**src/rtl/spi_responder_pkg.sv**
```systemverilog
// Shared constants, state encoding and helpers for the SPI mode-0 responder.
package spi_responder_pkg;

    localparam int unsigned BYTE_W   = 8;
    localparam int unsigned BITCNT_W = 3;

    localparam logic [BYTE_W-1:0] IDLE_BYTE_DEFAULT = 8'hFF;

    // Mode 0: SCK idles low, data sampled on the rising edge.
    localparam logic CPOL = 1'b0;
    localparam logic CPHA = 1'b0;

    typedef enum logic {
        ST_IDLE   = 1'b0,
        ST_ACTIVE = 1'b1
    } state_e;

    // MSB-first shift: the new bit enters at the LSB.
    function automatic logic [BYTE_W-1:0] shift_in(input logic [BYTE_W-1:0] s, input logic b);
        return {s[BYTE_W-2:0], b};
    endfunction

endpackage

```
**src/rtl/spi_pin_sync.sv**
```systemverilog
// Synchronises the SPI pins into the CLK domain and extracts SCK and nSS edges.
module spi_pin_sync
    import spi_responder_pkg::*;
#(
    parameter int unsigned SYNC_STAGES = 2
) (
    input  logic clk,
    input  logic rst_n,
    input  logic sck_i,
    input  logic mosi_i,
    input  logic nss_i,
    output logic mosi_s_o,
    output logic rise_c,
    output logic fall_c,
    output logic sel_edge_c,
    output logic desel_edge_c
);

    logic [SYNC_STAGES-1:0] sck_q;
    logic [SYNC_STAGES-1:0] mosi_q;
    logic [SYNC_STAGES-1:0] nss_q;
    logic                   sck_dly_q;
    logic                   nss_dly_q;

    logic sck_s;
    logic nss_s;

    assign sck_s = sck_q[SYNC_STAGES-1];
    assign nss_s = nss_q[SYNC_STAGES-1];

    // Equal depth on all three pins keeps MOSI aligned with the SCK edge that samples it.
    always_ff @(posedge clk or negedge rst_n) begin
        if (!rst_n) begin
            sck_q     <= '0;
            mosi_q    <= '0;
            nss_q     <= '1;
            sck_dly_q <= 1'b0;
            nss_dly_q <= 1'b1;
        end else begin
            sck_q     <= {sck_q[SYNC_STAGES-2:0], sck_i ^ CPOL};
            mosi_q    <= {mosi_q[SYNC_STAGES-2:0], mosi_i};
            nss_q     <= {nss_q[SYNC_STAGES-2:0], nss_i};
            sck_dly_q <= sck_s;
            nss_dly_q <= nss_s;
        end
    end

    assign mosi_s_o     = mosi_q[SYNC_STAGES-1];
    assign rise_c       = sck_s & ~sck_dly_q;
    assign fall_c       = ~sck_s & sck_dly_q;
    assign sel_edge_c   = ~nss_s & nss_dly_q;
    assign desel_edge_c = nss_s & ~nss_dly_q;

endmodule

```
**src/rtl/spi_responder.sv**
```systemverilog
// SPI mode-0 responder: oversampled pins, MSB-first shift registers and
// one-entry valid/ready byte interfaces toward local logic.
module spi_responder
    import spi_responder_pkg::*;
#(
    parameter int unsigned       SYNC_STAGES = 2,
    parameter logic [BYTE_W-1:0] IDLE_BYTE   = IDLE_BYTE_DEFAULT
) (
    input  logic              CLK,
    input  logic              nRESET,
    input  logic              SCK,
    input  logic              MOSI,
    input  logic              nSS,
    output logic              MISO,
    output logic              MISO_OE,
    input  logic [BYTE_W-1:0] TXDATA,
    input  logic              TXVALID,
    output logic              TXREADY,
    output logic [BYTE_W-1:0] RXDATA,
    output logic              RXVALID,
    input  logic              RXREADY,
    output logic              SELECTED,
    output logic              ABORT,
    output logic              OVERRUN,
    output logic              UNDERRUN,
    input  logic              CLRFLAGS
);

    logic mosi_s;
    logic rise;
    logic fall;
    logic sel_edge;
    logic desel_edge;

    spi_pin_sync #(
        .SYNC_STAGES (SYNC_STAGES)
    ) u_pin_sync (
        .clk          (CLK),
        .rst_n        (nRESET),
        .sck_i        (SCK),
        .mosi_i       (MOSI),
        .nss_i        (nSS),
        .mosi_s_o     (mosi_s),
        .rise_c       (rise),
        .fall_c       (fall),
        .sel_edge_c   (sel_edge),
        .desel_edge_c (desel_edge)
    );

    state_e              state_q, state_d;
    logic [BITCNT_W-1:0] bitcnt_q, bitcnt_d;
    logic                load_pending_q, load_pending_d;
    logic [BYTE_W-1:0]   tx_shift_q, tx_shift_d;
    logic [BYTE_W-1:0]   rx_shift_q, rx_shift_d;
    logic [BYTE_W-1:0]   hold_q, hold_d;
    logic                txready_q, txready_d;
    logic [BYTE_W-1:0]   rxdata_q, rxdata_d;
    logic                rxvalid_q, rxvalid_d;
    logic                miso_oe_q, miso_oe_d;
    logic                selected_q, selected_d;
    logic                abort_q, abort_d;
    logic                overrun_q, overrun_d;
    logic                underrun_q, underrun_d;

    logic              tx_load;
    logic              byte_done;
    logic [BYTE_W-1:0] rx_byte;

    always_ff @(posedge CLK or negedge nRESET) begin
        if (!nRESET) begin
            state_q        <= ST_IDLE;
            bitcnt_q       <= '0;
            load_pending_q <= 1'b0;
            tx_shift_q     <= IDLE_BYTE;
            rx_shift_q     <= '0;
            hold_q         <= '0;
            txready_q      <= 1'b1;
            rxdata_q       <= '0;
            rxvalid_q      <= 1'b0;
            miso_oe_q      <= 1'b0;
            selected_q     <= 1'b0;
            abort_q        <= 1'b0;
            overrun_q      <= 1'b0;
            underrun_q     <= 1'b0;
        end else begin
            state_q        <= state_d;
            bitcnt_q       <= bitcnt_d;
            load_pending_q <= load_pending_d;
            tx_shift_q     <= tx_shift_d;
            rx_shift_q     <= rx_shift_d;
            hold_q         <= hold_d;
            txready_q      <= txready_d;
            rxdata_q       <= rxdata_d;
            rxvalid_q      <= rxvalid_d;
            miso_oe_q      <= miso_oe_d;
            selected_q     <= selected_d;
            abort_q        <= abort_d;
            overrun_q      <= overrun_d;
            underrun_q     <= underrun_d;
        end
    end

    always_comb begin
        state_d        = state_q;
        bitcnt_d       = bitcnt_q;
        load_pending_d = load_pending_q;
        tx_shift_d     = tx_shift_q;
        rx_shift_d     = rx_shift_q;
        hold_d         = hold_q;
        txready_d      = txready_q;
        rxdata_d       = rxdata_q;
        rxvalid_d      = rxvalid_q;
        miso_oe_d      = miso_oe_q;
        selected_d     = selected_q;
        abort_d        = 1'b0;
        overrun_d      = overrun_q;
        underrun_d     = underrun_q;
        tx_load        = 1'b0;
        byte_done      = 1'b0;
        rx_byte        = shift_in(rx_shift_q, mosi_s);

        // Select/deselect edges take precedence over any SCK edge in the same cycle.
        case (state_q)
            ST_IDLE: begin
                if (sel_edge) begin
                    state_d    = ST_ACTIVE;
                    selected_d = 1'b1;
                    miso_oe_d  = 1'b1;
                    bitcnt_d   = '0;
                    tx_load    = 1'b1;
                end
            end
            ST_ACTIVE: begin
                if (desel_edge) begin
                    state_d        = ST_IDLE;
                    selected_d     = 1'b0;
                    miso_oe_d      = 1'b0;
                    load_pending_d = 1'b0;
                    bitcnt_d       = '0;
                    abort_d        = (bitcnt_q != '0);
                end else begin
                    if (rise) begin
                        rx_shift_d = rx_byte;
                        if (&bitcnt_q) begin
                            byte_done      = 1'b1;
                            load_pending_d = 1'b1;
                            bitcnt_d       = '0;
                        end else begin
                            bitcnt_d = bitcnt_q + BITCNT_W'(1);
                        end
                    end
                    if (fall) begin
                        if (load_pending_q) begin
                            tx_load        = 1'b1;
                            load_pending_d = 1'b0;
                        end else begin
                            tx_shift_d = shift_in(tx_shift_q, 1'b1);
                        end
                    end
                end
            end
            default: state_d = ST_IDLE;
        endcase

        // A load sees the hold register as it was at the start of the cycle.
        if (tx_load) begin
            if (!txready_q) begin
                tx_shift_d = hold_q;
                txready_d  = 1'b1;
            end else begin
                tx_shift_d = IDLE_BYTE;
                underrun_d = 1'b1;
            end
        end

        if (TXVALID && txready_q) begin
            hold_d    = TXDATA;
            txready_d = 1'b0;
        end

        if (byte_done) begin
            if (!rxvalid_q || RXREADY) begin
                rxdata_d  = rx_byte;
                rxvalid_d = 1'b1;
            end else begin
                overrun_d = 1'b1;
            end
        end else if (RXREADY) begin
            rxvalid_d = 1'b0;
        end

        if (CLRFLAGS) begin
            overrun_d  = 1'b0;
            underrun_d = 1'b0;
        end
    end

    assign MISO     = tx_shift_q[BYTE_W-1];
    assign MISO_OE  = miso_oe_q;
    assign TXREADY  = txready_q;
    assign RXDATA   = rxdata_q;
    assign RXVALID  = rxvalid_q;
    assign SELECTED = selected_q;
    assign ABORT    = abort_q;
    assign OVERRUN  = overrun_q;
    assign UNDERRUN = underrun_q;

endmodule

```
**config.mk**
```make
export PLATFORM = ihp-sg13g2
export DESIGN_NAME = spi_responder
export DESIGN_NICKNAME = d
export VERILOG_FILES = /design/src/rtl/spi_responder_pkg.sv /design/src/rtl/spi_pin_sync.sv /design/src/rtl/spi_responder.sv
export SDC_FILE = /design/constraint.sdc
export NUM_CORES = 1
export LEC_CHECK = 0
export BUFFER_PORTS_ARGS = -buffer_cell sg13g2_buf_2
export CORE_MARGIN = 24
export CORE_UTILIZATION = 54
export DETAILED_ROUTE_END_ITERATION = 16
export PLACE_DENSITY_LB_ADDON = 0.25
export SLEW_MARGIN = 20
export SYNTH_ARGS = -nofsm -noshare
export SYNTH_HDL_FRONTEND = slang
export SYNTH_SLANG_ARGS = --single-unit
```
**constraint.sdc**
```tcl
create_clock -name CLK -period 2.4 [get_ports CLK]
set_input_delay 0.12 -clock CLK [delete_from_list [all_inputs] [get_ports CLK]]
set_output_delay 0.12 -clock CLK [all_outputs]
set_load 0.01 [all_outputs]
```
# ---- After elaboration in Yosys (flattened, before gate mapping)
# Cells that the tools add are included.
dict set report word_totals {
  ff_bits 50
  in_bits 16
  out_inout_bits 16
  word_cells 99
}
dict set report op_classes {
  n_addsub 1
  n_eq_ne 7
  n_mux 43
  bitwise_logic 10
  reduce_logical 20
}
# op n
set ops {}
lappend ops {{2-to-1 mux 8 bit} 6}
lappend ops {{2-to-1 mux 1 bit} 29}
lappend ops {{nonzero test 2 bit} 7}
lappend ops {{2-to-1 mux 3 bit} 4}
lappend ops {{AND reduction 2 bit} 6}
lappend ops {{inequality test 2 x 1 -> 1 bit (second input constant)} 3}
lappend ops {{inequality test 2 bit (second input constant)} 3}
lappend ops {{inverter 1 bit} 6}
lappend ops {{one-hot mux 1 bit (2 select lines)} 3}
lappend ops {{one-hot mux 3 bit (2 select lines)} 1}
lappend ops {{AND reduction 3 bit} 2}
lappend ops {{AND 1 bit} 4}
lappend ops {{AND reduction 4 bit} 1}
lappend ops {{adder 3 x 1 -> 3 bit (second input constant)} 1}
lappend ops {{inequality test 3 bit (second input constant)} 1}
lappend ops {{nonzero test 3 bit} 1}
lappend ops {{logical AND 1 bit} 1}
lappend ops {{zero test 1 bit} 1}
lappend ops {{logical OR 1 bit} 1}

# ---- Depth between registers and ports, before layout
# Gate-level depths: netlist of run 1.
dict set report depth {
  ltp_word 7
  ltp_mapped 5
  depth_no_buf 4
}

# ---- By module
# A second synthesis of run 1 with hierarchy kept.
dict set report unflattened {
  cells_unflattened 159
  area_unflattened_um2 3639.4
}
# mod instances cells_each area_per_inst_um2 seq_area_each_um2
set modules_own_cells {}
lappend modules_own_cells {spi_responder 1 146 3205.8 2057.5}
lappend modules_own_cells {spi_pin_sync 1 13 433.6 391.9}

# ---- Worst setup path after synthesis of run 1
# OpenSTA, ideal clock, no wires.
dict set report synth_timing {
  kind {flip-flop to flip-flop}
  startpoint {register u_pin_sync.sck_q[1]}
  endpoint {register rxdata_q[0], in the netlist RXDATA[0]}
  setup_ns 0.118
  t_arrival_ns 0.830
  required_ns 2.282
  path_slack_ns 1.452
  stages_incl_launch_ff 6
  n_path_buf 1
  synth_period_minus_slack_ns 0.948
  cell_sequence {dfrbpq_1 > nor2b_2 > and3_1 > nand4_1 > buf_4 > mux2_1}
}
dict set report synth_between {
  elab_chain_len 5
}
# element line_no
set synth_rtl {}
lappend synth_rtl {{start, declared} spi_pin_sync.sv:19} ;# logic [SYNC_STAGES-1:0] sck_q;
lappend synth_rtl {{start signal, assigned} spi_pin_sync.sv:40} ;# sck_q <= {sck_q[SYNC_STAGES-2:0], sck_i ^ CPOL};
lappend synth_rtl {{AND 1 bit} spi_pin_sync.sv:49} ;# assign rise_c = sck_s & ~sck_dly_q;
lappend synth_rtl {{2-to-1 mux 1 bit} spi_responder.sv:142} ;# if (rise) begin
lappend synth_rtl {{2-to-1 mux 1 bit} spi_responder.sv:134} ;# if (desel_edge) begin
lappend synth_rtl {{2-to-1 mux 1 bit} spi_responder.sv:123} ;# case (state_q)
lappend synth_rtl {{AND reduction 2 bit (no line)} --}
lappend synth_rtl {{end signal, assigned} spi_responder.sv:93} ;# rxdata_q <= rxdata_d;
lappend synth_rtl {{end, declared} spi_responder.sv:57} ;# logic [BYTE_W-1:0] rxdata_q, rxdata_d;
# Every way passes these cells.
# A chain may end at the register's enable or synchronous reset.

# ---- Final worst setup path of run 1
dict set report layout_timing {
  startpoint {register u_pin_sync.sck_q[1]}
  endpoint {register rxdata_q[2], in the netlist RXDATA[2]}
}
# The elaborated chain is that of the path after synthesis.

==> results.toml, run 1 <==
[final_layout]
final_nets = 230
fill_cells = 322
diodes = 0
syn2layout_area_growth_pct = 13.9
drive_above_1_share = 0.202
final_cells = 218

[clock_network]
path_clk_slew_ps = 50
cts_max_path_buffers = 2
hold_buffers = 3
cts_num_sinks = 50
cts_setup_buffers = 0
cts_resized = 0
h-tree-depth = 3
numCtsBuffers = 9
cts_tree = "done"
clkLatencyLatePin_ps = 230
root_buffer = "buf_4"

[floorplan]
die_area_mm2 = 0.0171
core_mm2 = 0.00655
start_util = 0.564
rows = 21
nWellTaps = 0
die_h_um = 131
die_w_um = 131
num_io_pins = 32

[placed_design]
gp_congestion = 0.494
hpwl_mm = 3.99
port_buffers = 31
dp.cells = 200

[power_and_ir_drop]
power.leakage_nw = 171
p_comb_frac = 0.128
seqPwrFrac = 0.717
power_switching_w = 0.000352
p_int_w = 0.00169
power_density_mw_per_mm2 = 485
power_frac_clock = 0.155
irDropWorstVdd_uv = 4580
sw_frac_of_total = 0.172

[timing]
slew_violations = 0
relSlewSlack = 0.776
finClkSkew_ps = 2.48
hold_viol_final = 0
fanout_violations = 0
worstMarginPinSlew_ps = 560
setup_viol = 0
fin_crit_ps = 1380
timing.fmax_mhz = 726
rsz0062_at_grt = "no"
finalCritPeriodShare = 0.574
fin_tns_setup_ps = 0

[routing]
via_per_inst = 6.10
wl_per_cell_um = 23.4
wl_metal2_mm = 2.53
drt_iter0_markers = 80
first_pass_iters = 4
num_vias = 1330
drc = 0
wl_mm = 5.11
dr_wl_metal3_mm = 2.45
drtAntennaViolNets = 0
metal4WireLength_um = 128

[yosys]
syn_area_mm2 = 0.00370
synth_fp_nets = 181
seq_area_frac_synth = 0.663
synth_warnings = 1
yosys_most_used_dff = "dfrbpq_1"
ys_ff_latch = 50
synth_cells = 165
syn_area_per_cell_um2 = 22.4
yosysUniqueCellTypes = 25

[grt]
grt_use_total = 0.0441
overflow = 0
grt_util_metal3 = 0.0745
antenna_found_initial = 0
busiest_layer = "Metal2"
grt_util_metal4 = 0.00106
grt_pass1_wl_mm = 8.41
use_metal2 = 0.104
grt_max_degree = 9
grt_pass1_vias = 1435

[setup_path]
worst-path-buf-inv = 0
cp_max_fo = 8
cp.required_ps = 2510
reg2reg_depth = 4
cp-end-kind = "flop"
crit_slowest_cell = "nand4_1"
cp.arrival_ps = 1490
critPathMaxStageDelay_ps = 490
rrSetupSlack_ps = 1020
worstPathCellList = "nor2b_2 -> and3_1 -> nand4_1 -> mux2_1"
r2r_end = "RXDATA[2]$_DFFE_PN0P_"
r2r-start = "u_pin_sync.sck_q[1]$_DFF_PN0_"
cp_top_family = "simple AND/OR/NAND/NOR gates"
worstSetupPathType = "flop to flop"
crit_start = "u_pin_sync.sck_q[1]$_DFF_PN0_"
start_kind = "flop"

[worst_hold_path]
hold_path_end = "OVERRUN$_DFFE_PN0P_"
hold_path.class = "input pin to flop"
hp-start = "CLRFLAGS"
holdPathStages = 2

[run]
maxCapViolCount = 0

[outcome]
outcome = "completed"
-- flip-flops by register name, summed over array words and instances, names as in the netlist --
name / flops
RXDATA: 8
RXVALID: 1
TXREADY: 1
u_pin_sync.mosi_q: 2
SELECTED: 1
hold_q: 8
u_pin_sync.nss_q: 2
bitcnt_q: 3
u_pin_sync.nss_dly_q: 1
u_pin_sync.sck_q: 2
rx_shift_q: 7
load_pending_q: 1
u_pin_sync.sck_dly_q: 1
ABORT: 1
UNDERRUN: 1
OVERRUN: 1
state_q: 1
tx_shift_q: 8
-- cell usage after synthesis (3+ instances only) --
library cell  instances  area (um2)
o21ai_1               4        36.3
nor3_1                4        36.3
nand2_1               7        50.8
a21o_1                3        38.1
nor2_1               11        79.8
buf_1                 4        29.0
dfrbpq_1             50        2450
nand3_1               3        27.2
inv_1                16        87.1
mux2_1               23         417
nor2b_1               3        27.2
a21oi_1               6        54.4
a221oi_1              9         131
nand2b_1             10        90.7
-- worst reg2reg max path, delay by kind of cell (launching register included) --
family | cells | stage delay (ps)
and+or+nand+nor | 3 | 830
DFF | 1 | 200
muxes | 1 | 240
-- kinds of logic after synthesis --
family | after synthesis | synth area share
multiplexers | 23 | 0.113
flip-flops | 50 | 0.663
AND/OR/NAND/NOR | 48 | 0.116
buffers and inverters | 22 | 0.0378
AO/OA/AOI/OAI | 22 | 0.0702
-- cell type report --
cell class                      instances  area (um2)  share of cell area
Clock buffer                            9         131              0.0310
Clock inverter                          6        32.7             0.00776
Inverter                               16        87.1              0.0207
Multi-Input combinational cell         93        1110               0.263
Sequential cell                        50        2450               0.582
Timing Repair Buffer                   44         403              0.0957
-- per-layer routing --
metal,vias up,share of wire
Metal1,708,-
Metal2,599,0.49
Metal3,23,0.48
Metal4,0,0.025
Metal5,-,0
-- power by group through the flow --
stage | Sequential, W | Combinational [W] | Clock [W]
floorplan | 0.00145 | 0.000200 | 0
finish | 0.00147 | 0.000261 | 0.000317
CTS | 0.00147 | 0.000263 | 0.000327
global placement | 0.00147 | 0.000255 | 0
detailed placement | 0.00148 | 0.000261 | 0
global route | 0.00148 | 0.000294 | 0.000360
-- metrics by stage --
step,setup slack (ps),util,area (um2),total power [W],hold WS [ps]
finish,1020,0.642,4210,0.00204,22.9
global route,910,0.642,4210,0.00214,3.24
CTS,1000,0.642,4210,0.00206,14.9
detailed placement,1010,0.610,4000,0.00174,184
global placement,1070,0.610,4000,0.00173,184
floorplan,1450,-,3700,0.00165,152
-- worst max-delay path by stage --
| stage | endpoint | slack, ps | depth (start not counted) |
|---|---|---|---|
| floorplan | RXDATA[0]$_DFFE_PN0P_ | 1450 | 5 |
| global placement | RXDATA[0]$_DFFE_PN0P_ | 1070 | 4 |
| detailed placement | RXDATA[2]$_DFFE_PN0P_ | 1010 | 4 |
| CTS | RXDATA[2]$_DFFE_PN0P_ | 1000 | 4 |
| global route | RXDATA[6]$_DFFE_PN0P_ | 910 | 4 |
| finish | RXDATA[2]$_DFFE_PN0P_ | 1020 | 4 |
-- cell usage in the layout, fill, tap and decap left out --
cell type / instances
a21o_1: 3
a21oi_1: 6
a221oi_1: 9
and2_1: 1
and3_1: 1
and3_2: 1
buf_1: 10
buf_2: 31
buf_4: 9
dfrbpq_1: 50
dlygate4sd3_1: 3
inv_1: 22
mux2_1: 23
nand2_1: 7
nand2b_1: 10
nand2b_2: 1
nand3_1: 3
nand4_1: 2
nor2_1: 11
nor2_2: 1
nor2b_1: 3
nor2b_2: 1
nor3_1: 4
o21ai_1: 4
or2_1: 1
or4_1: 1
(Power assumes the default switching activity.)
==> run 2, diff against run 1 <==
clock period = 1.4 ns   (was 2.4 ns; I/O delays follow)
==> results.toml, run 2 (same netlist as run 1, synthesis figures left out) <==
[grt]
grt_pass1_vias = 1390
overflow = 0
grt_use_total = 0.0457
antenna_found_initial = 0
grt_max_degree = 9
grt_pass1_wl_mm = 8.60

[timing]
setup_viol = 0
slew_violations = 0
fin_crit_ps = 1130
rsz0062_at_grt = "no"
hold_viol_final = 0
relSlewSlack = 0.863
fin_tns_setup_ps = 0
fanout_violations = 0
timing.fmax_mhz = 885
finalCritPeriodShare = 0.807
worstMarginPinSlew_ps = 343
finClkSkew_ps = 4.88

[setup_path]
worstSetupPathType = "flop to flop"
reg2reg_depth = 5
cp.arrival_ps = 1240
r2r_end = "RXDATA[2]$_DFFE_PN0P_"
cp.required_ps = 1510
rrSetupSlack_ps = 270
cp-end-kind = "flop"
cp_max_fo = 8
r2r-start = "u_pin_sync.sck_q[1]$_DFF_PN0_"
start_kind = "flop"

[routing]
drt_iter0_markers = 114
wl_per_cell_um = 23.4
wl_mm = 5.32
first_pass_iters = 4
drtAntennaViolNets = 0
drc = 0
via_per_inst = 5.88
num_vias = 1334

[placed_design]
hpwl_mm = 4.15
port_buffers = 31
dp.cells = 207
gp_congestion = 0.495

[clock_network]
cts_setup_buffers = 0
clkLatencyLatePin_ps = 230
cts_tree = "done"
path_clk_slew_ps = 50
h-tree-depth = 3
numCtsBuffers = 9
cts_max_path_buffers = 2
cts_num_sinks = 50
root_buffer = "buf_4"

[power_and_ir_drop]
power.leakage_nw = 167
irDropWorstVdd_uv = 4790
power_density_mw_per_mm2 = 819

[floorplan]
die_w_um = 131
start_util = 0.564
rows = 21
die_h_um = 131
die_area_mm2 = 0.0171
core_mm2 = 0.00655
nWellTaps = 0
num_io_pins = 32

[final_layout]
fill_cells = 306
final_cells = 227
final_nets = 239
seqCellArea_mm2 = 0.00245
diodes = 0
syn2layout_area_growth_pct = 16.2
drive_above_1_share = 0.194
final_common_cell = "dfrbpq_1"
mostFrequentLayoutCells = "dfrbpq_1 (50), buf_2 (31), mux2_1 (23), inv_1 (22), buf_1 (17)"
multi_input_area_mm2 = 0.00111

[outcome]
outcome = "completed"

[worst_hold_path]
hp-start = "TXDATA[4]"
hold_path_end = "hold_q[4]$_DFFE_PN0P_"
holdPathStages = 2
hold_path.class = "input pin to flop"

[run]
maxCapViolCount = 0
## run 2: changes by cell type in the layout (fill, tap and decap cells not counted), sizes merged
cell / change
dlygate4sd3: +2
buf: +7
## run 2: critical path: stages (launching register included)
cell,delay (ps)
dfrbpq_1,200
nor2b_2,160
and3_1,170
nand4_1,110
buf_1,190
mux2_1,170
## run 2: cell type report
class	instances	share of cell area
Clock inverter	6	0.00761
Clock buffer	9	0.0304
Timing Repair Buffer	53	0.113
Sequential cell	50	0.571
Multi-Input combinational cell	93	0.258
Inverter	16	0.0203
## run 2: worst max-delay path by stage
stage	from	to	slack (ps)
6_report	u_pin_sync.sck_q[1]$_DFF_PN0_	RXDATA[2]$_DFFE_PN0P_	270
5_1_grt	u_pin_sync.sck_q[1]$_DFF_PN0_	RXDATA[2]$_DFFE_PN0P_	200
4_1_cts	u_pin_sync.sck_q[1]$_DFF_PN0_	RXDATA[2]$_DFFE_PN0P_	270
3_5_place_dp	u_pin_sync.sck_q[1]$_DFF_PN0_	RXDATA[2]$_DFFE_PN0P_	290
3_3_place_gp	u_pin_sync.sck_q[1]$_DFF_PN0_	RXDATA[0]$_DFFE_PN0P_	330
2_1_floorplan	u_pin_sync.sck_q[1]$_DFF_PN0_	RXDATA[0]$_DFFE_PN0P_	450
## run 2: stage by stage
step	worst slack, ps	hold WS (ps)	power (W)	cell area (um2)	utilization
final	270	24.5	0.00352	4290	0.655
after CTS	273	17.7	0.00354	4280	0.653
after global routing	195	0.850	0.00368	4290	0.655
after global placement	327	161	0.00296	4050	0.618
after floorplan	452	102	0.00283	3700	-
after detailed placement	290	162	0.00299	4050	0.618
## run 2: power by group
part,internal [W],switching [W]
Combinational,0.000274,0.000187
Clock,0.000249,0.000298
Sequential,0.00238,0.000129
## run 2: timing repair
item,4_1_cts,5_1_grt
hold buffers,4,1
hold endpoints to repair,4,2
resized for setup,0,0
## run 2: layer usage
layer	routed length, um	vias up	GRT usage	part of all wire
Metal5	0	-	0	0
Metal2	2840	584	0.120	0.53
Metal3	2390	24	0.0692	0.45
Metal1	-	726	-	-
Metal4	91	0	0	0.017
